<file path="config.mk">
export PLATFORM = asap7
export DESIGN_NAME = axis_mac_pipe
export DESIGN_NICKNAME = d
export VERILOG_FILES = /design/src/rtl/axis_mac_pipe.sv
export SDC_FILE = /design/constraint.sdc
export NUM_CORES = 1
export LEC_CHECK = 0
export BUFFER_PORTS_ARGS = -buffer_cell BUFx2_ASAP7_75t_R
export CAP_MARGIN = 20
export CORE_MARGIN = 0.5
export CORE_UTILIZATION = 55
export CORNER = TC
export DETAILED_ROUTE_END_ITERATION = 10
export PLACE_DENSITY = 0.76
export SYNTH_ARGS = -nofsm -noshare
export SYNTH_HDL_FRONTEND = slang
export SYNTH_SLANG_ARGS = --single-unit
</file>
<file path="constraint.sdc">
# times in ps, capacitances in fF
create_clock -name clk -period 766 [get_ports clk]
set_clock_uncertainty 20 [all_clocks]
set_input_delay 38.3 -clock clk [delete_from_list [all_inputs] [get_ports clk]]
set_output_delay 38.3 -clock clk [all_outputs]
set_load 2 [all_outputs]
</file>
<file path="src/rtl/axis_mac_pipe.sv">
// axis_mac_pipe: joins A/B/C AXI-Stream operands and emits A*B+C per beat or summed per packet.
// Two register stages (product, output) with full backpressure and optional signed/saturating arithmetic.
module axis_mac_pipe #(
    parameter int A_W    = 8,
    parameter int B_W    = 8,
    parameter int C_W    = 8,
    parameter int OUT_W  = 18,
    parameter int SIGNED = 0,
    parameter int SAT    = 1
) (
    input  logic             clk,
    input  logic             rst,
    input  logic             mode,
    input  logic [A_W-1:0]   s_tdata_operand_a,
    input  logic             s_tvalid_operand_a,
    output logic             s_tready_operand_a,
    input  logic             s_tlast_operand_a,
    input  logic [B_W-1:0]   s_tdata_operand_b,
    input  logic             s_tvalid_operand_b,
    output logic             s_tready_operand_b,
    input  logic             s_tlast_operand_b,
    input  logic [C_W-1:0]   s_tdata_operand_c,
    input  logic             s_tvalid_operand_c,
    output logic             s_tready_operand_c,
    input  logic             s_tlast_operand_c,
    output logic [OUT_W-1:0] m_tdata_result,
    output logic             m_tvalid_result,
    input  logic             m_tready_result,
    output logic             m_tlast_result,
    output logic             tlast_err
);
    localparam int P_W = A_W + B_W;
    localparam int X_W = P_W > OUT_W ? P_W : OUT_W;
    localparam int S_W = (X_W > C_W ? X_W : C_W) + 2;
    localparam bit SG = SIGNED != 0;
    localparam bit CLAMP = SAT != 0;
    localparam logic [0:0] IDLE = 1'b0;
    localparam logic [0:0] PKT = 1'b1;

    logic [0:0]     state;
    logic           pkt_mode, v1, l1, m1, sticky;
    logic [P_W-1:0] a_e, b_e, prod, p1;
    logic [C_W-1:0] c1;
    logic [OUT_W-1:0] acc, lim, res;
    logic [S_W-1:0] sum;
    logic           all_v, st1_ready, st2_ready, hs, adv, emit, ovf, clip;

    assign all_v = s_tvalid_operand_a & s_tvalid_operand_b & s_tvalid_operand_c;
    assign st2_ready = !m_tvalid_result | m_tready_result;
    assign st1_ready = !v1 | st2_ready;
    assign hs = all_v & st1_ready & !rst;
    assign s_tready_operand_a = hs;
    assign s_tready_operand_b = hs;
    assign s_tready_operand_c = hs;
    assign adv = v1 & st2_ready;
    assign emit = !m1 | l1;

    // Extending both operands to the full product width makes one multiplier serve both signednesses.
    assign a_e = {{B_W{SG & s_tdata_operand_a[A_W-1]}}, s_tdata_operand_a};
    assign b_e = {{A_W{SG & s_tdata_operand_b[B_W-1]}}, s_tdata_operand_b};
    assign prod = a_e * b_e;

    assign sum = {{(S_W-P_W){SG & p1[P_W-1]}}, p1}
               + {{(S_W-C_W){SG & c1[C_W-1]}}, c1}
               + (m1 ? {{(S_W-OUT_W){SG & acc[OUT_W-1]}}, acc} : {S_W{1'b0}});
    assign ovf = SG ? !((&sum[S_W-1:OUT_W-1]) | ~(|sum[S_W-1:OUT_W-1])) : |sum[S_W-1:OUT_W];
    assign clip = CLAMP & ovf;
    assign lim = !SG ? {OUT_W{1'b1}} : sum[S_W-1] ? {1'b1, {(OUT_W-1){1'b0}}} : {1'b0, {(OUT_W-1){1'b1}}};
    // Once a packet has clipped, the accumulator freezes at the clamp value until its last beat.
    assign res = (m1 & sticky) ? acc : clip ? lim : sum[OUT_W-1:0];

    always_ff @(posedge clk or posedge rst) begin
        if (rst) begin
            state <= IDLE;
            pkt_mode <= 1'b0;
            v1 <= 1'b0;
            p1 <= '0;
            c1 <= '0;
            l1 <= 1'b0;
            m1 <= 1'b0;
            tlast_err <= 1'b0;
        end else begin
            if (st1_ready) v1 <= hs;
            if (hs) begin
                p1 <= prod;
                c1 <= s_tdata_operand_c;
                l1 <= s_tlast_operand_a;
                m1 <= state == PKT ? pkt_mode : mode;
                state <= s_tlast_operand_a ? IDLE : PKT;
                if (state == IDLE) pkt_mode <= mode;
            end
            tlast_err <= hs & ((s_tlast_operand_b != s_tlast_operand_a) | (s_tlast_operand_c != s_tlast_operand_a));
        end
    end

    always_ff @(posedge clk or posedge rst) begin
        if (rst) begin
            m_tvalid_result <= 1'b0;
            m_tdata_result <= '0;
            m_tlast_result <= 1'b0;
            acc <= '0;
            sticky <= 1'b0;
        end else begin
            if (st2_ready) m_tvalid_result <= adv & emit;
            if (adv & emit) begin
                m_tdata_result <= res;
                m_tlast_result <= l1;
            end
            if (adv & m1) begin
                acc <= l1 ? '0 : res;
                sticky <= !l1 & (sticky | clip);
            end
        end
    end
endmodule

</file>
<file path="asap7_excerpts/config.mk">
# Excerpt of asap7/config.mk
# The design's config.mk overrides what is set with ?=.
export DONT_USE_CELLS          = *x1p*_ASAP7* *xp*_ASAP7*
export DONT_USE_CELLS          += SDF* ICG*
export MIN_ROUTING_LAYER       ?= M2
export MIN_CLK_ROUTING_LAYER   ?= M4
export MAX_ROUTING_LAYER       ?= M7
</file>
<file path="asap7_excerpts/tech.lef">
# Excerpt of asap7/lef/asap7_tech_1x_201209.lef
LAYER M1
  TYPE ROUTING ;
  DIRECTION VERTICAL ;
  PITCH 0.036 ;
  WIDTH 0.018 ;
END M1
LAYER M2
  TYPE ROUTING ;
  DIRECTION HORIZONTAL ;
  WIDTH 0.018 ;
  PITCH 0.045 0.036 ;
END M2
LAYER M3
  TYPE ROUTING ;
  DIRECTION VERTICAL ;
  PITCH 0.036 ;
  WIDTH 0.018 ;
END M3
LAYER M4
  TYPE ROUTING ;
  DIRECTION HORIZONTAL ;
  PITCH 0.048 ;
  WIDTH 0.024 ;
END M4
LAYER M5
  TYPE ROUTING ;
  DIRECTION VERTICAL ;
  PITCH 0.048 ;
  WIDTH 0.024 ;
END M5
LAYER M6
  TYPE ROUTING ;
  DIRECTION HORIZONTAL ;
  PITCH 0.064 ;
  WIDTH 0.032 ;
END M6
LAYER M7
  TYPE ROUTING ;
  DIRECTION VERTICAL ;
  PITCH 0.064 ;
  WIDTH 0.032 ;
  TYPE ROUTING ;
  DIRECTION VERTICAL ;
END M7
# Excerpt of asap7/lef/asap7sc7p5t_28_R_1x_220121a.lef
SITE asap7sc7p5t
  CLASS CORE ;
  SIZE 0.054 BY 0.270 ;
END asap7sc7p5t
</file>
<file path="asap7_excerpts/setRC.tcl">
# Excerpt of asap7/setRC.tcl
# Resistance in kohm and capacitance in fF, per um of wire. Final timing uses extracted values instead.
set_layer_rc -layer M2 -resistance 4.62311E-02 -capacitance 1.84542E-01
set_layer_rc -layer M3 -resistance 3.63251E-02 -capacitance 1.53955E-01
set_layer_rc -layer M4 -resistance 2.03083E-02 -capacitance 1.89434E-01
set_layer_rc -layer M5 -resistance 1.93005E-02 -capacitance 1.71593E-01
set_layer_rc -layer M6 -resistance 1.18619E-02 -capacitance 1.76146E-01
set_layer_rc -layer M7 -resistance 1.25311E-02 -capacitance 1.47030E-01
set_wire_rc -signal -resistance 3.23151E-02 -capacitance 1.73323E-01
set_wire_rc -clock -resistance 5.13971E-02 -capacitance 1.44549E-01
</file>
<file path="asap7_excerpts/cells.lib">
/* An excerpt, not the whole library; the values are those that the flow read. Cells: for some kinds
   of gate, the type with the most instances after synthesis (run 1). Some cells of the worst setup
   path after layout (run 1) are included. Some of that path's arcs have their delay table, with
   only the index points near the path's slews and loads. Where several tables fit an arc's edges,
   the slowest sets its delay; tables that set no delay on this path are left out. The other tables
   are samples, cut to their first index points. Units and nominal conditions, the same in each
   file, are given once. Everything else is left out. */
/* asap7/lib/NLDM/asap7sc7p5t_AO_RVT_TT_nldm_211120.lib.gz */
library (asap7sc7p5t_AO_RVT_TT_nldm_211120) {
  delay_model : table_lookup;
  capacitive_load_unit (1,ff);
  leakage_power_unit : "1pW";
  time_unit : "1ps";
  voltage_unit : "1V";
  nom_temperature : 25;
  nom_voltage : 0.7;
  operating_conditions (PVT_0P7V_25C) {
    process : 1;
    temperature : 25;
    voltage : 0.7;
  }
  lu_table_template (delay_template_7x7_x1) {
    variable_1 : input_net_transition;
    variable_2 : total_output_net_capacitance;
  }
  cell (AO211x2_ASAP7_75t_R) {
    area : 0.23328;
    pin (Y) {
      direction : output;
      function : "(A1 * A2) + (B) + (C)";
      timing () {
        related_pin : "A1";
        timing_sense : positive_unate;
        timing_type : combinational;
        cell_rise (delay_template_7x7_x1) {
          index_1 ("5, 10, 20");
          index_2 ("5.76, 11.52");
          values ( \
            "37.6926, 49.7125", \
            "39.0943, 51.1067", \
            "42.0946, 54.1228" \
          );
        }
      }
    }
    pin (A1) {
      direction : input;
      capacitance : 0.904652;
    }
    pin (A2) {
      direction : input;
      capacitance : 0.85239;
    }
    pin (B) {
      direction : input;
      capacitance : 0.820134;
    }
    pin (C) {
      direction : input;
      capacitance : 0.859869;
    }
  }
}
/* asap7/lib/NLDM/asap7sc7p5t_INVBUF_RVT_TT_nldm_220122.lib.gz */
library (asap7sc7p5t_INVBUF_RVT_TT_nldm_211120) {
  cell (INVx1_ASAP7_75t_R) {
    area : 0.04374;
    leakage_power () {
      value : 51.1588;
    }
    pin (Y) {
      direction : output;
      function : "!A";
    }
    pin (A) {
      direction : input;
      capacitance : 0.619928;
    }
  }
}
/* asap7/lib/NLDM/asap7sc7p5t_OA_RVT_TT_nldm_211120.lib.gz */
library (asap7sc7p5t_OA_RVT_TT_nldm_211120) {
  lu_table_template (delay_template_7x7_x1) {
    variable_1 : input_net_transition;
    variable_2 : total_output_net_capacitance;
  }
  cell (OAI21x1_ASAP7_75t_R) {
    area : 0.11664;
    pin (Y) {
      direction : output;
      function : "(!A1 * !A2) + (!B)";
      timing () {
        related_pin : "A1";
        timing_sense : negative_unate;
        timing_type : combinational;
        cell_fall (delay_template_7x7_x1) {
          index_1 ("20, 40, 80");
          index_2 ("11.52, 23.04");
          values ( \
            "42.2298, 74.9463", \
            "47.0291, 79.747", \
            "56.4349, 89.3578" \
          );
        }
      }
    }
    pin (A1) {
      direction : input;
      capacitance : 1.1124;
    }
    pin (A2) {
      direction : input;
      capacitance : 0.952497;
    }
    pin (B) {
      direction : input;
      capacitance : 1.25069;
    }
  }
}
/* asap7/lib/NLDM/asap7sc7p5t_SEQ_RVT_TT_nldm_220123.lib */
library (asap7sc7p5t_SEQ_RVT_TT_nldm_220123) {
  lu_table_template (delay_template_7x7) {
    variable_1 : input_net_transition;
    variable_2 : total_output_net_capacitance;
  }
  power_lut_template (passive_power_template_7x1) {
    variable_1 : input_transition_time;
  }
  cell (DFFASRHQNx1_ASAP7_75t_R) {
    area : 0.37908;
    leakage_power () {
      value : 288.555;
    }
    pin (QN) {
      direction : output;
      function : "IQN";
      timing () {
        related_pin : "CLK";
        timing_sense : non_unate;
        timing_type : rising_edge;
        cell_rise (delay_template_7x7) {
          index_1 ("10, 20, 40");
          index_2 ("2.88, 5.76, 11.52");
          values ( \
            "66.7304, 80.8384, 105.117", \
            "70.0939, 84.197, 108.496", \
            "75.668, 89.7751, 114.05" \
          );
        }
      }
    }
    pin (CLK) {
      direction : input;
      capacitance : 0.462899;
      internal_power () {
        when : "(!D * !RESETN * !SETN * !QN)";
        rise_power (passive_power_template_7x1) {
          index_1 ("5, 10");
          values ( \
            "0.267014, 0.264108" \
          );
        }
      }
    }
    pin (D) {
      direction : input;
      capacitance : 0.561679;
    }
    pin (RESETN) {
      direction : input;
      capacitance : 0.73979;
    }
    pin (SETN) {
      direction : input;
      capacitance : 1.07945;
    }
    ff (IQN,IQNN) {
      clear : "!SETN";
      clocked_on : "CLK";
      next_state : "!D";
      preset : "!RESETN";
    }
  }
}
/* asap7/lib/NLDM/asap7sc7p5t_SIMPLE_RVT_TT_nldm_211120.lib.gz */
library (asap7sc7p5t_SIMPLE_RVT_TT_nldm_211120) {
  lu_table_template (delay_template_7x7_x1) {
    variable_1 : input_net_transition;
    variable_2 : total_output_net_capacitance;
  }
  power_lut_template (power_template_7x7_x1) {
    variable_1 : input_transition_time;
    variable_2 : total_output_net_capacitance;
  }
  cell (AND2x2_ASAP7_75t_R) {
    area : 0.08748;
    leakage_power () {
      value : 149.786;
    }
    pin (Y) {
      direction : output;
      function : "(A * B)";
      internal_power () {
        related_pin : "B";
        rise_power (power_template_7x7_x1) {
          index_1 ("5, 10");
          index_2 ("1.44, 2.88, 5.76");
          values ( \
            "0.175097, 0.183024, 0.191141", \
            "0.171715, 0.179555, 0.187858" \
          );
        }
      }
    }
    pin (A) {
      direction : input;
      capacitance : 0.483326;
    }
    pin (B) {
      direction : input;
      capacitance : 0.526322;
    }
  }
  cell (NOR2x1_ASAP7_75t_R) {
    area : 0.08748;
    pin (Y) {
      direction : output;
      function : "(!A * !B)";
      timing () {
        related_pin : "A";
        timing_sense : negative_unate;
        timing_type : combinational;
        cell_fall (delay_template_7x7_x1) {
          index_1 ("40, 80, 160");
          index_2 ("1.44, 2.88, 5.76");
          values ( \
            "21.9899, 28.065, 37.7846", \
            "29.4085, 37.7984, 50.833", \
            "39.8485, 51.2644, 69.1063" \
          );
        }
      }
    }
    pin (A) {
      direction : input;
      capacitance : 1.00136;
    }
    pin (B) {
      direction : input;
      capacitance : 1.01718;
    }
  }
  cell (XOR2x2_ASAP7_75t_R) {
    area : 0.16038;
    pin (Y) {
      direction : output;
      function : "(A * !B) + (!A * B)";
      timing () {
        related_pin : "B";
        timing_sense : negative_unate;
        timing_type : combinational;
        when : "A";
        cell_rise (delay_template_7x7_x1) {
          index_1 ("160, 320");
          index_2 ("1.44, 2.88");
          values ( \
            "63.9462, 67.7605", \
            "81.2097, 85.0174" \
          );
        }
      }
    }
    pin (A) {
      direction : input;
      capacitance : 0.920837;
    }
    pin (B) {
      direction : input;
      capacitance : 0.972031;
    }
  }
}
</file>
; Word level (Yosys, flattened, before mapping)
; Cells that the tools add are included.
[word_totals]
out_inout_bits = 24
wordCells = 45
input_bits = 34
ff_bits = 68
[op_classes]
multipliers = 1
bitwise_logic = 16
n_reduce_logical = 7
mux = 5
n_addsub = 2
eq_ne = 2
[op_table]
columns = operator, count
row1 = 18-bit 2-to-1 mux, 4
row2 = 17-bit by 18-bit adder with 19-bit output, 1
row3 = 16-bit by 8-bit adder with 17-bit output, 1
row4 = 8-bit by 8-bit multiplier with 16-bit output, 1
row5 = 1-bit bitwise AND, 10
row6 = 1-bit zero test, 5
row7 = 1-bit OR, 5
row8 = 1-bit != test, 2
row9 = 2-bit AND reduction, 1
row10 = 2-bit OR reduction, 1
row11 = 1-bit 2-to-1 mux, 1
row12 = 1-bit NOT, 1

; Depth between registers and ports, before layout
; Gate-level depths: netlist (run 1).
[depth]
depth_word = 6
mapped_depth = 21
mapped_depth_nobuf = 20

; Least setup slack after synthesis (run 1)
; No wires, ideal clock.
[synth_path]
kind = input to register
startpoint = input port s_tdata_operand_a[0]
endpoint = register p1[15]
setup_ps = 27.2
arrival_ps = 616.1
path_buffers = 1
slack_ps = 102.8
required_ps = 718.8
stages = 21
path_cell_list = BUFx2 > AND2x2 > AND2x2 > FAx1 > XOR2x2 > FAx1 > INVx1 > FAx1 > INVx1 > FAx1 > INVx1 > FAx1 > MAJx2 > MAJx2 > MAJx2 > OR4x1 > MAJx2 > NAND2x1 > MAJx2 > NAND2x1 > AOI22x1
[synth_via]
elab_chain_len = 1
[synth_lines]
columns = item, line
row1 = start: declaration, 14  ; input logic [A_W-1:0] s_tdata_operand_a,
row2 = 8-bit by 8-bit multiplier with 16-bit output, 61  ; assign prod = a_e * b_e;
row3 = end signal: assignment, 85  ; p1 <= prod;
row4 = end: declaration, 42  ; logic [P_W-1:0] a_e, b_e, prod, p1;
; Every way passes these cells.
; A chain may end at the register's enable or synchronous reset.

; Use of the excerpt's cells after synthesis (run 1)
[synth_cells_by_type]
columns = cell, count, total_area_um2
row1 = INVx1, 100, 4.374
row2 = AND2x2, 91, 7.961
row3 = DFFASRHQNx1, 68, 25.777
row4 = NOR2x1, 33, 2.887
row5 = XOR2x2, 20, 3.208
row6 = OAI21x1, 16, 1.866
row7 = AO211x2, 2, 0.467
row8 = types not in the excerpt (37), 426, 52.167
row9 = all cells, 756, 98.707

; Slew, load and delay along the final worst setup path (run 1)
; Loads are pin plus wire capacitance. Wire resistance can move a delay away from a plain table lookup.
[layout_path_start]
kind = register to register
launch_clk_at_ps = 61.6
[layout_arcs]
columns = cell, pins, edge_in_out, input_wire_delay_ps, input_slew_ps, output_load_fF, arc_delay_ps, t_out_ps
row1 = DFFASRHQNx1, CLK->QN, rise->rise, 0.0, 21.9, 9.13, 97.4, 159.0
row2 = NOR2x1, A->Y, rise->fall, 2.7, 96.9, 1.93, 34.6, 196.3
row3 = FAx1, CI->SN, fall->fall, 0.3, 36.5, 5.48, 133.8, 330.4
row4 = XOR2x2, B->Y, fall->rise, 0.6, 161.5, 1.73, 64.8, 395.9
row5 = AND3x1, B->Y, rise->rise, 0.2, 16.8, 1.24, 28.3, 424.3
row6 = AND2x2, A->Y, rise->rise, 0.1, 17.2, 1.92, 23.6, 448.0
row7 = AO211x2, A1->Y, rise->rise, 0.3, 14.1, 6.01, 40.1, 488.5
row8 = AO21x1, A1->Y, rise->rise, 1.8, 34.8, 0.59, 21.8, 512.1
row9 = AND3x2, B->Y, rise->rise, 0.0, 10.2, 4.97, 38.1, 550.2
row10 = OAI21x1, A1->Y, rise->fall, 0.5, 30.9, 15.36, 52.7, 603.3
row11 = AND2x2, A->Y, fall->fall, 5.3, 107.9, 2.44, 49.3, 657.9
row12 = OAI22x1, B1->Y, fall->rise, 0.2, 16.7, 0.74, 15.3, 673.4
[layout_capture]
arrival_ps = 673.5
required_ps = 787.4
slack_ps = 113.9

==> summary.txt, run 1 <==
Timing
  • Setup repair after global routing missed its margin: no
  • Fin Setup TNS: 0 ps
  • Min Hold Slack: 1.82 ps
  • Max-slew violation count: 0
  • Final Hold Viols: 0
  • Fmax: between 1500 and 2000 MHz
  • Number of endpoints failing setup at the final stage: 0
  • Max-slew headroom: 0.383
  • Period Utilization, post-route: 0.851
  • Transition time of the tightest slew-check pin: around 200 ps
  • Post-route worst setup slack: roughly 110 ps
  • Final critical path time including I/O delays and setup: roughly 650 ps

Setup path
  • Dominant cell type by count on the critical path: AND2x2_ASAP7_75t_R
  • Worst-path cell with the longest stage delay: FAx1_ASAP7_75t_R
  • CP endpoint kind: register
  • Cell family with most CP delay: simple AND/OR/NAND/NOR gates
  • Critical-path cell list: NOR2x1, FAx1, XOR2x2, AND3x1, AND2x2, AO211x2, AO21x1, AND3x2, OAI21x1, AND2x2, OAI22x1
  • CP Buf/Inv Count: 0
  • Largest stage delay on the critical path: approximately 130 ps
  • Type of the setup path with the least slack: reg2reg
  • Kind of launch point of the worst setup path: register
  • Critical-path maximum fanout: 19
  • Data required time at the worst endpoint: 787 ps
  • Data arrival at the endpoint of the critical path: 673 ps

Cells and area
  • Fraction of final layout cells sized beyond drive strength 1: 0.426
  • Post-route cell area: 109 µm²
  • Commonest non-fill, non-tap cell in the layout: INVx1_ASAP7_75t_R
  • Area overhead of the layout relative to synthesis: 10.2%
  • Final Net Count: 954
  • Most used cells in the layout excluding fill and tap cells: INVx1_ASAP7_75t_R (99), AND2x2_ASAP7_75t_R (91), BUFx2_ASAP7_75t_R (76)
  • Number of antenna diodes: 0

CTS
  • Number of instances resized during post-cts repair: 0
  • H-tree depth: 3
  • Worst-case clock buffer depth: 2
  • Post-CTS Repair Setup Buffers: 0
  • TritonCTS clock tree: done
  • Clk Latency, worst-skew pair: 63 ps
  • Number of sinks on the clock net: 68
  • CTS root buf: BUFx4_ASAP7_75t_R
  • Total clock buffers created by CTS: 9
  • Quantity of hold-fixing buffers added after cts: 17
  • Clock slew seen by the registers of the worst setup and hold paths: ~23 ps

Global route
  • Overflow left after global routing: 0
  • Via count of the first global-routing pass: 6430
  • Maximum number of pins on one net before global-route repair: just under 70
  • Global Route Usage Sum: 0.102
  • First-pass GRT wire length: 2.85 mm

Place
  • Final GP Congestion: 0.561
  • HPWL after DPL: ~1.3 mm
  • Dpl ws: around 62 ps
  • Number of buffers added on ports: between 50 and 60
  • Placed cell areas: between 100 and 150 µm²

Routing
  • DRC viols: 0
  • Routed wire length per instance: approximately 1.7 µm
  • Number of search-and-repair iterations in the first detailed-routing pass: 4
  • Detailed-route via count: 6653
  • Wire length reported by the detailed router: 1.65 mm
  • Number of nets with antenna violations after detailed routing: 0
  • Number of vias per cell: 6.80
  • Count of routing violations after the opening detailed-route iteration: ~160

Power
  • Pwr dens: 9290 nW/µm²
  • Peak supply drop: a little over 3 mV
  • Leakage power of the design: ~76 nW
  • Total Power Consumption: roughly 1.0 mW

Floorplan
  • Effective utilization at floorplan: 0.559
  • Height of the chip: 14.4 µm
  • Area of the core: between 150 and 200 µm²
  • Placement row count: just under 50
  • Die area: 207 µm²
  • Number of I/O pins: slightly below 60
  • Die boundary width: 14.4 µm

Logic synthesis
  • Number of standard cells after synthesis: around 760
  • Area share of the largest cell type after synthesis: 0.261
  • Top cells by area, synth: DFFASRHQNx1_ASAP7_75t_R (26%), FAx1_ASAP7_75t_R (9.1%), AND2x2_ASAP7_75t_R (8.1%)
  • Yosys reg bits: a little under 70
  • Cell taking the most area after synthesis: DFFASRHQNx1_ASAP7_75t_R
  • Number of warnings printed during yosys synthesis: 1
  • Seq/Total Area, Yosys: 0.261
  • Ys flop type: DFFASRHQNx1_ASAP7_75t_R
  • Mapped cell area: about 99 µm²
  • Unique cell type count in the Yosys netlist: 44
  • Average size of a mapped cell: 0.131 µm²
  • Ys async rst share: 1.00

Run
  • Count of max-cap constraint violations: 0

Outcome
  • Result of the run: complete, no violations

Min path
  • Worst min-delay path category: in2reg
==> worst min-delay path, cell delays in order <==
cell	delay (ps)
BUFx2_ASAP7_75t_R	13
BUFx2_ASAP7_75t_R	20
AND2x2_ASAP7_75t_R	21
AOI21x1_ASAP7_75t_R	8
==> sequential cells by signal (all words and copies together) (netlist names) <==
name             cells
m_tdata_result      18
acc                 18
c1                   8
tlast_err            1
v1                   1
m_tvalid_result      1
sticky               1
l1                   1
p1                  16
pkt_mode             1
state                1
m_tlast_result       1
==> report_power, final <==
part / internal [mW] / switching [mW]
clock: 0.0310 / 0.0404
combinational: 0.384 / 0.346
sequential: 0.156 / 0.0533
==> final timing paths <==
check / startpoint / endpoint / slack (ps) / cells past startpoint
max in group asynchronous: rst / p1[12] / 667 / 3
min reg2reg: m_tdata_result[5] / m_tdata_result[5] / 36 / 1
max: pkt_mode / acc[6] / 114 / 11
min: s_tlast_operand_a / state / 2 / 4
min in group asynchronous: rst / acc[3] / 16 / 3
max reg2reg: pkt_mode / acc[6] / 114 / 11
==> layout make-up <==
cell class / count / area (µm²)
Sequential cell: 68 / 25.8
Timing Repair Buffer: 79 / 5.82
Fill cell: 910 / 67.7
Multi-Input combinational cell: 549 / 65.3
Clock buffer: 11 / 1.20
Inverter: 101 / 4.45
Clock inverter: 5 / 0.423
Tap cell: 98 / 2.86
Tie cell: 68 / 2.97
==> Yosys cell counts (5+ instances only) <==
cell / n
AOI21x1_ASAP7_75t_R: 11
INVx1_ASAP7_75t_R: 100
DFFASRHQNx1_ASAP7_75t_R: 68
OAI22x1_ASAP7_75t_R: 24
OR2x2_ASAP7_75t_R: 35
XOR2x2_ASAP7_75t_R: 20
NAND2x1_ASAP7_75t_R: 27
OR4x1_ASAP7_75t_R: 7
FAx1_ASAP7_75t_R: 44
OAI21x1_ASAP7_75t_R: 16
OR3x1_ASAP7_75t_R: 24
AO21x1_ASAP7_75t_R: 32
BUFx3_ASAP7_75t_R: 7
BUFx2_ASAP7_75t_R: 27
AND3x1_ASAP7_75t_R: 24
OA21x2_ASAP7_75t_R: 40
MAJx2_ASAP7_75t_R: 20
NOR3x1_ASAP7_75t_R: 6
NOR2x1_ASAP7_75t_R: 33
AND2x2_ASAP7_75t_R: 91
XNOR2x2_ASAP7_75t_R: 48
OA211x2_ASAP7_75t_R: 5
==> per-stage QoR <==
stage | cells | util
2_1_floorplan | 823 | -
3_3_place_gp | 945 | 0.600
3_5_place_dp | 945 | 0.600
4_1_cts | 978 | 0.616
5_1_grt | 979 | 0.617
6_report | 979 | 0.617
==> logic make-up after synthesis <==
logic type,count (synthesis),share of synthesized area
flip-flops,68,0.261
other,1,0.000443
AO/OA/AOI/OAI,155,0.188
buffers and inverters,138,0.0767
adder cells (fa/ha/maj),64,0.118
AND/OR/NAND/NOR,262,0.245
XOR/XNOR,68,0.110
==> layer usage <==
metal / part of all wire / global-route usage / wire length (µm) / up-vias
M6: 0 / 0 / 0 / 0
M5: 0.015 / 0.0187 / 24 / 0
M7: 0 / 0 / 0 / -
M4: 0.081 / 0.0171 / 134 / 28
M3: 0.52 / 0.217 / 862 / 321
M2: 0.38 / 0.240 / 630 / 3761
M1: - / - / - / 2543
(Power assumes the default switching activity.)
==> run 2, diff against run 1 <==
- ABC_AREA: default -> 1
==> run 2 against run 1 <==
Net effect:
- the run now ends with hold timing unresolved
- critical path depth rose by 3
- first-iteration DRC count down 38%
- sequential share of layout area rose by 0.75 points
- global-route usage decreased by 0.70 points
- register-to-register slack gained 39 ps
- routed wire length is 14% lower
- synthesized cell count grew 3.8%
- critical endpoint is now acc[11]
==> summary.txt, run 2 <==
Routing
  • Count of routing violations after the opening detailed-route iteration: 98 (was 157)
  • Number of nets with antenna violations after detailed routing: 0 (unchanged)
  • Wire length reported by the detailed router: 1.41 mm (was 1.65 mm)
  • Number of search-and-repair iterations in the first detailed-routing pass: 2 (was 4)
  • Routed wire length per instance: 1.40 µm (was 1.69 µm)
  • Number of vias per cell: 6.11 (was 6.80)
  • DRC viols: 0 (unchanged)
  • Detailed-route via count: 6163 (was 6653)

Logic synthesis
  • Seq/Total Area, Yosys: 0.271 (was 0.261)
  • Ys flop type: DFFASRHQNx1_ASAP7_75t_R (unchanged)
  • Ys async rst share: 1.00 (unchanged)
  • Combinational family with the most area after synthesis: simple AND/OR/NAND/NOR gates (unchanged)
  • Number of standard cells after synthesis: 785 (was 756)
  • Number of warnings printed during yosys synthesis: 1 (unchanged)
  • Xor-xnor portion of the synthesized cell area: 0.0979 (was 0.110)
  • Mapped cell area: 95.2 µm² (was 98.7 µm²)
  • Commonest cells post-synth: INVx1_ASAP7_75t_R (151), AND2x2_ASAP7_75t_R (87), NAND2x1_ASAP7_75t_R (75), DFFASRHQNx1_ASAP7_75t_R (68), NOR2x1_ASAP7_75t_R (53) (was INVx1_ASAP7_75t_R (100), AND2x2_ASAP7_75t_R (91), DFFASRHQNx1_ASAP7_75t_R (68), XNOR2x2_ASAP7_75t_R (48), FAx1_ASAP7_75t_R (44))
  • Adder-cell share of the synthesized area: 0.0958 (was 0.118)
  • Most frequent cell after synthesis: INVx1_ASAP7_75t_R (unchanged)
  • Top cells by area, synth: DFFASRHQNx1_ASAP7_75t_R (27%), FAx1_ASAP7_75t_R (9.4%), AND2x2_ASAP7_75t_R (8.0%) (was DFFASRHQNx1_ASAP7_75t_R (26%), FAx1_ASAP7_75t_R (9.1%), AND2x2_ASAP7_75t_R (8.1%))
  • Yosys reg bits: 68 (unchanged)
  • Area share of the largest cell type after synthesis: 0.271 (was 0.261)
  • Unique cell type count in the Yosys netlist: 38 (was 44)
  • Average size of a mapped cell: 0.121 µm² (was 0.131 µm²)
  • Post-synthesis compound-gate area fraction: 0.177 (was 0.188)
  • Cell taking the most area after synthesis: DFFASRHQNx1_ASAP7_75t_R (unchanged)
  • Post-synthesis share of cell area spent on and, or, nand and nor gates: 0.258 (was 0.245)

Place
  • Final GP Congestion: 0.551 (was 0.561)
  • Number of placed instances, taps included: 977 (was 945)
  • Placed cell areas: 103 µm² (was 106 µm²)
  • HPWL after DPL: 1.17 mm (was 1.32 mm)
  • Number of buffers added on ports: 57 (unchanged)

Global route
  • Via count of the first global-routing pass: 5837 (was 6430)
  • Global Route Usage Sum: 0.0945 (was 0.102)
  • First-pass GRT wire length: 2.52 mm (was 2.85 mm)
  • Overflow left after global routing: 0 (unchanged)
  • Maximum number of pins on one net before global-route repair: 36 (was 69)

Setup path
  • Critical-path maximum fanout: 17 (was 19)
  • Largest stage delay on the critical path: 118 ps (was 134 ps)
  • Worst-path cell with the longest stage delay: DFFASRHQNx1_ASAP7_75t_R (was FAx1_ASAP7_75t_R)
  • Kind of launch point of the worst setup path: register (unchanged)
  • Data required time at the worst endpoint: 785 ps (was 787 ps)
  • CP Buf/Inv Count: 1 (was 0)
  • CP endpoint kind: register (unchanged)
  • Type of the setup path with the least slack: reg2reg (unchanged)
  • Dominant cell type by count on the critical path: AOI21x1_ASAP7_75t_R (was AND2x2_ASAP7_75t_R)
  • Critical-path cell list: NOR2x1, FAx1, NAND2x1, INVx1, NOR2x1, AND3x1, AOI21x1, AOI21x1, AOI21x1, OAI21x1, AOI21x1, NAND2x2, OAI21x1, OAI21x1 (was NOR2x1, FAx1, XOR2x2, AND3x1, AND2x2, AO211x2, AO21x1, AND3x2, OAI21x1, AND2x2, OAI22x1)
  • Cell family with most CP delay: simple AND/OR/NAND/NOR gates (unchanged)
  • Data arrival at the endpoint of the critical path: 631 ps (was 673 ps)

Power
  • Comb power frac: 0.641 (was 0.722)
  • Total Power Consumption: 632 µW (was 1.01 mW)
  • Total internal power: 357 µW (was 571 µW)
  • Pwr dens: 5990 nW/µm² (was 9290 nW/µm²)
  • Peak supply drop: 1.68 mV (was 3.04 mV)
  • Clock share of power: 0.114 (was 0.071)
  • Power dissipated by switching net loads: 275 µW (was 439 µW)
  • Leakage power of the design: 73.6 nW (was 76.0 nW)
  • Switching share of power: 0.435 (about the same)
  • Share of total power in sequential cells: 0.245 (was 0.207)

Cells and area
  • Commonest non-fill, non-tap cell in the layout: INVx1_ASAP7_75t_R (unchanged)
  • Fraction of final layout cells sized beyond drive strength 1: 0.299 (was 0.426)
  • Layout filler cell count: 985 (was 910)
  • Area overhead of the layout relative to synthesis: 10.8% (was 10.2%)
  • Number of antenna diodes: 0 (unchanged)
  • Post-route cell area: 105 µm² (was 109 µm²)
  • Largest registers: acc x18, m_tdata_result x18, p1 x16 (unchanged)
  • Most used cells in the layout excluding fill and tap cells: INVx1_ASAP7_75t_R (150), AND2x2_ASAP7_75t_R (87), BUFx2_ASAP7_75t_R (76) (was INVx1_ASAP7_75t_R (99), AND2x2_ASAP7_75t_R (91), BUFx2_ASAP7_75t_R (76))
  • Post-route non-filler standard cell count: 1009 (was 979)
  • Final Net Count: 987 (was 954)

Timing
  • Max-slew violation count: 0 (unchanged)
  • Final Hold Viols: 2 (was 0)
  • Number of endpoints failing setup at the final stage: 0 (unchanged)
  • Transition time of the tightest slew-check pin: 233 ps (was 197 ps)
  • Setup repair after global routing missed its margin: no (unchanged)
  • Period Utilization, post-route: 0.800 (was 0.851)
  • Fin Setup TNS: 0 ps (unchanged)
  • Fmax: 1630 MHz (was 1530 MHz)
  • Final critical path time including I/O delays and setup: 613 ps (was 652 ps)
  • Min Hold Slack: -2.42 ps (was 1.82 ps)
  • Max-slew headroom: 0.273 (was 0.383)

CTS
  • Number of sinks on the clock net: 68 (unchanged)
  • Number of instances resized during post-cts repair: 0 (unchanged)
  • CTS root buf: BUFx4_ASAP7_75t_R (unchanged)
  • H-tree depth: 3 (unchanged)
  • TritonCTS clock tree: done (unchanged)
  • Post-CTS Repair Setup Buffers: 0 (unchanged)
  • Clk Latency, worst-skew pair: 62 ps (was 63 ps)
  • Clock slew seen by the registers of the worst setup and hold paths: 23 ps (about the same)
  • Total clock buffers created by CTS: 9 (unchanged)
  • Worst-case clock buffer depth: 2 (unchanged)

Outcome
  • Violations in the final reports: hold timing
  • Result of the run: finished, violations left (was complete, no violations)

Floorplan
  • Placement row count: 48 (was 49)
  • Height of the chip: 14.2 µm (was 14.4 µm)
  • Number of I/O pins: 58 (unchanged)
  • Die area: 200 µm² (was 207 µm²)
  • Effective utilization at floorplan: 0.562 (was 0.559)
  • Area of the core: 169 µm² (was 176 µm²)
  • Die boundary width: 14.2 µm (was 14.4 µm)

Min path
  • Worst min-delay path category: in2async (was in2reg)

Run
  • Count of max-cap constraint violations: 0 (unchanged)
==> run 2: area by class of cell <==
class / count / area, µm² / area share
flip-flops and latches: 68 / 25.8 / 0.244
tie cells: 68 / 2.97 / 0.0282
clock inverters: 1 / 0.0729 / 0.000691
inverters: 153 / 6.78 / 0.0643
multi-input cells: 532 / 59.8 / 0.567
well taps: 96 / 2.80 / 0.0265
clock buffers: 14 / 1.59 / 0.0151
repair buffers: 77 / 5.66 / 0.0536
==> run 2: layer usage <==
layer  vias up  GRT usage  routed length, µm
M7           -          0                  0
M6           0          0                  0
M5           0     0.0199                 25
M4          40     0.0129                 98
M3         268      0.194                713
M2        3366      0.234                576
M1        2489          -                  -
==> run 2: worst register-to-register path, stage by stage, from the launching register on <==
cell                     delay [ps]
DFFASRHQNx1_ASAP7_75t_R         118
NOR2x1_ASAP7_75t_R               42
FAx1_ASAP7_75t_R                113
NAND2x1_ASAP7_75t_R              42
INVx1_ASAP7_75t_R                16
NOR2x1_ASAP7_75t_R               14
AND3x1_ASAP7_75t_R               28
AOI21x1_ASAP7_75t_R              14
AOI21x1_ASAP7_75t_R              24
AOI21x1_ASAP7_75t_R              19
OAI21x1_ASAP7_75t_R              21
AOI21x1_ASAP7_75t_R              20
NAND2x2_ASAP7_75t_R              51
OAI21x1_ASAP7_75t_R              29
OAI21x1_ASAP7_75t_R              19
==> run 2: metrics by stage <==
stage               setup WS, ps  utilization
global route                 120        0.623
detailed placement           126        0.606
CTS                          150        0.623
floorplan                    160            -
global placement             137        0.606
finish                       153        0.623
==> run 2: final timing paths <==
kind                                       from  endpoint  slack (ps)  depth (start not counted)
hold / removal                              rst    acc[1]          -2                          3
min in group clk           s_tdata_operand_a[0]     p1[0]           3                          3
max in group asynchronous                   rst    acc[6]         611                          4
setup reg to reg                       pkt_mode   acc[11]         153                         14
hold reg to reg                          p1[15]    p1[15]          39                          1
setup / recovery                       pkt_mode   acc[11]         153                         14
==> run 2: cell families after synthesis <==
logic type,Yosys count
AND/OR/NAND/NOR,274
buffers and inverters,184
AO/OA/AOI/OAI,155
flip-flops,68
XOR/XNOR,58
adder cells (fa/ha/maj),45
other,1
==> run 2: power by group through the flow <==
stage | clock network (mW) | registers [mW] | logic [mW]
after floorplan | 0 | 0.153 | 0.371
after global placement | 0 | 0.157 | 0.403
after detailed placement | 0 | 0.158 | 0.406
after CTS | 0.0730 | 0.155 | 0.408
after global routing | 0.0759 | 0.157 | 0.429
final | 0.0721 | 0.155 | 0.405
==> run 2: timing repair <==
item | in CTS | in global routing
endpoints found under the hold margin | 45 | 0
endpoints found under the setup margin | 0 | 0
hold buffers | 17 | 0
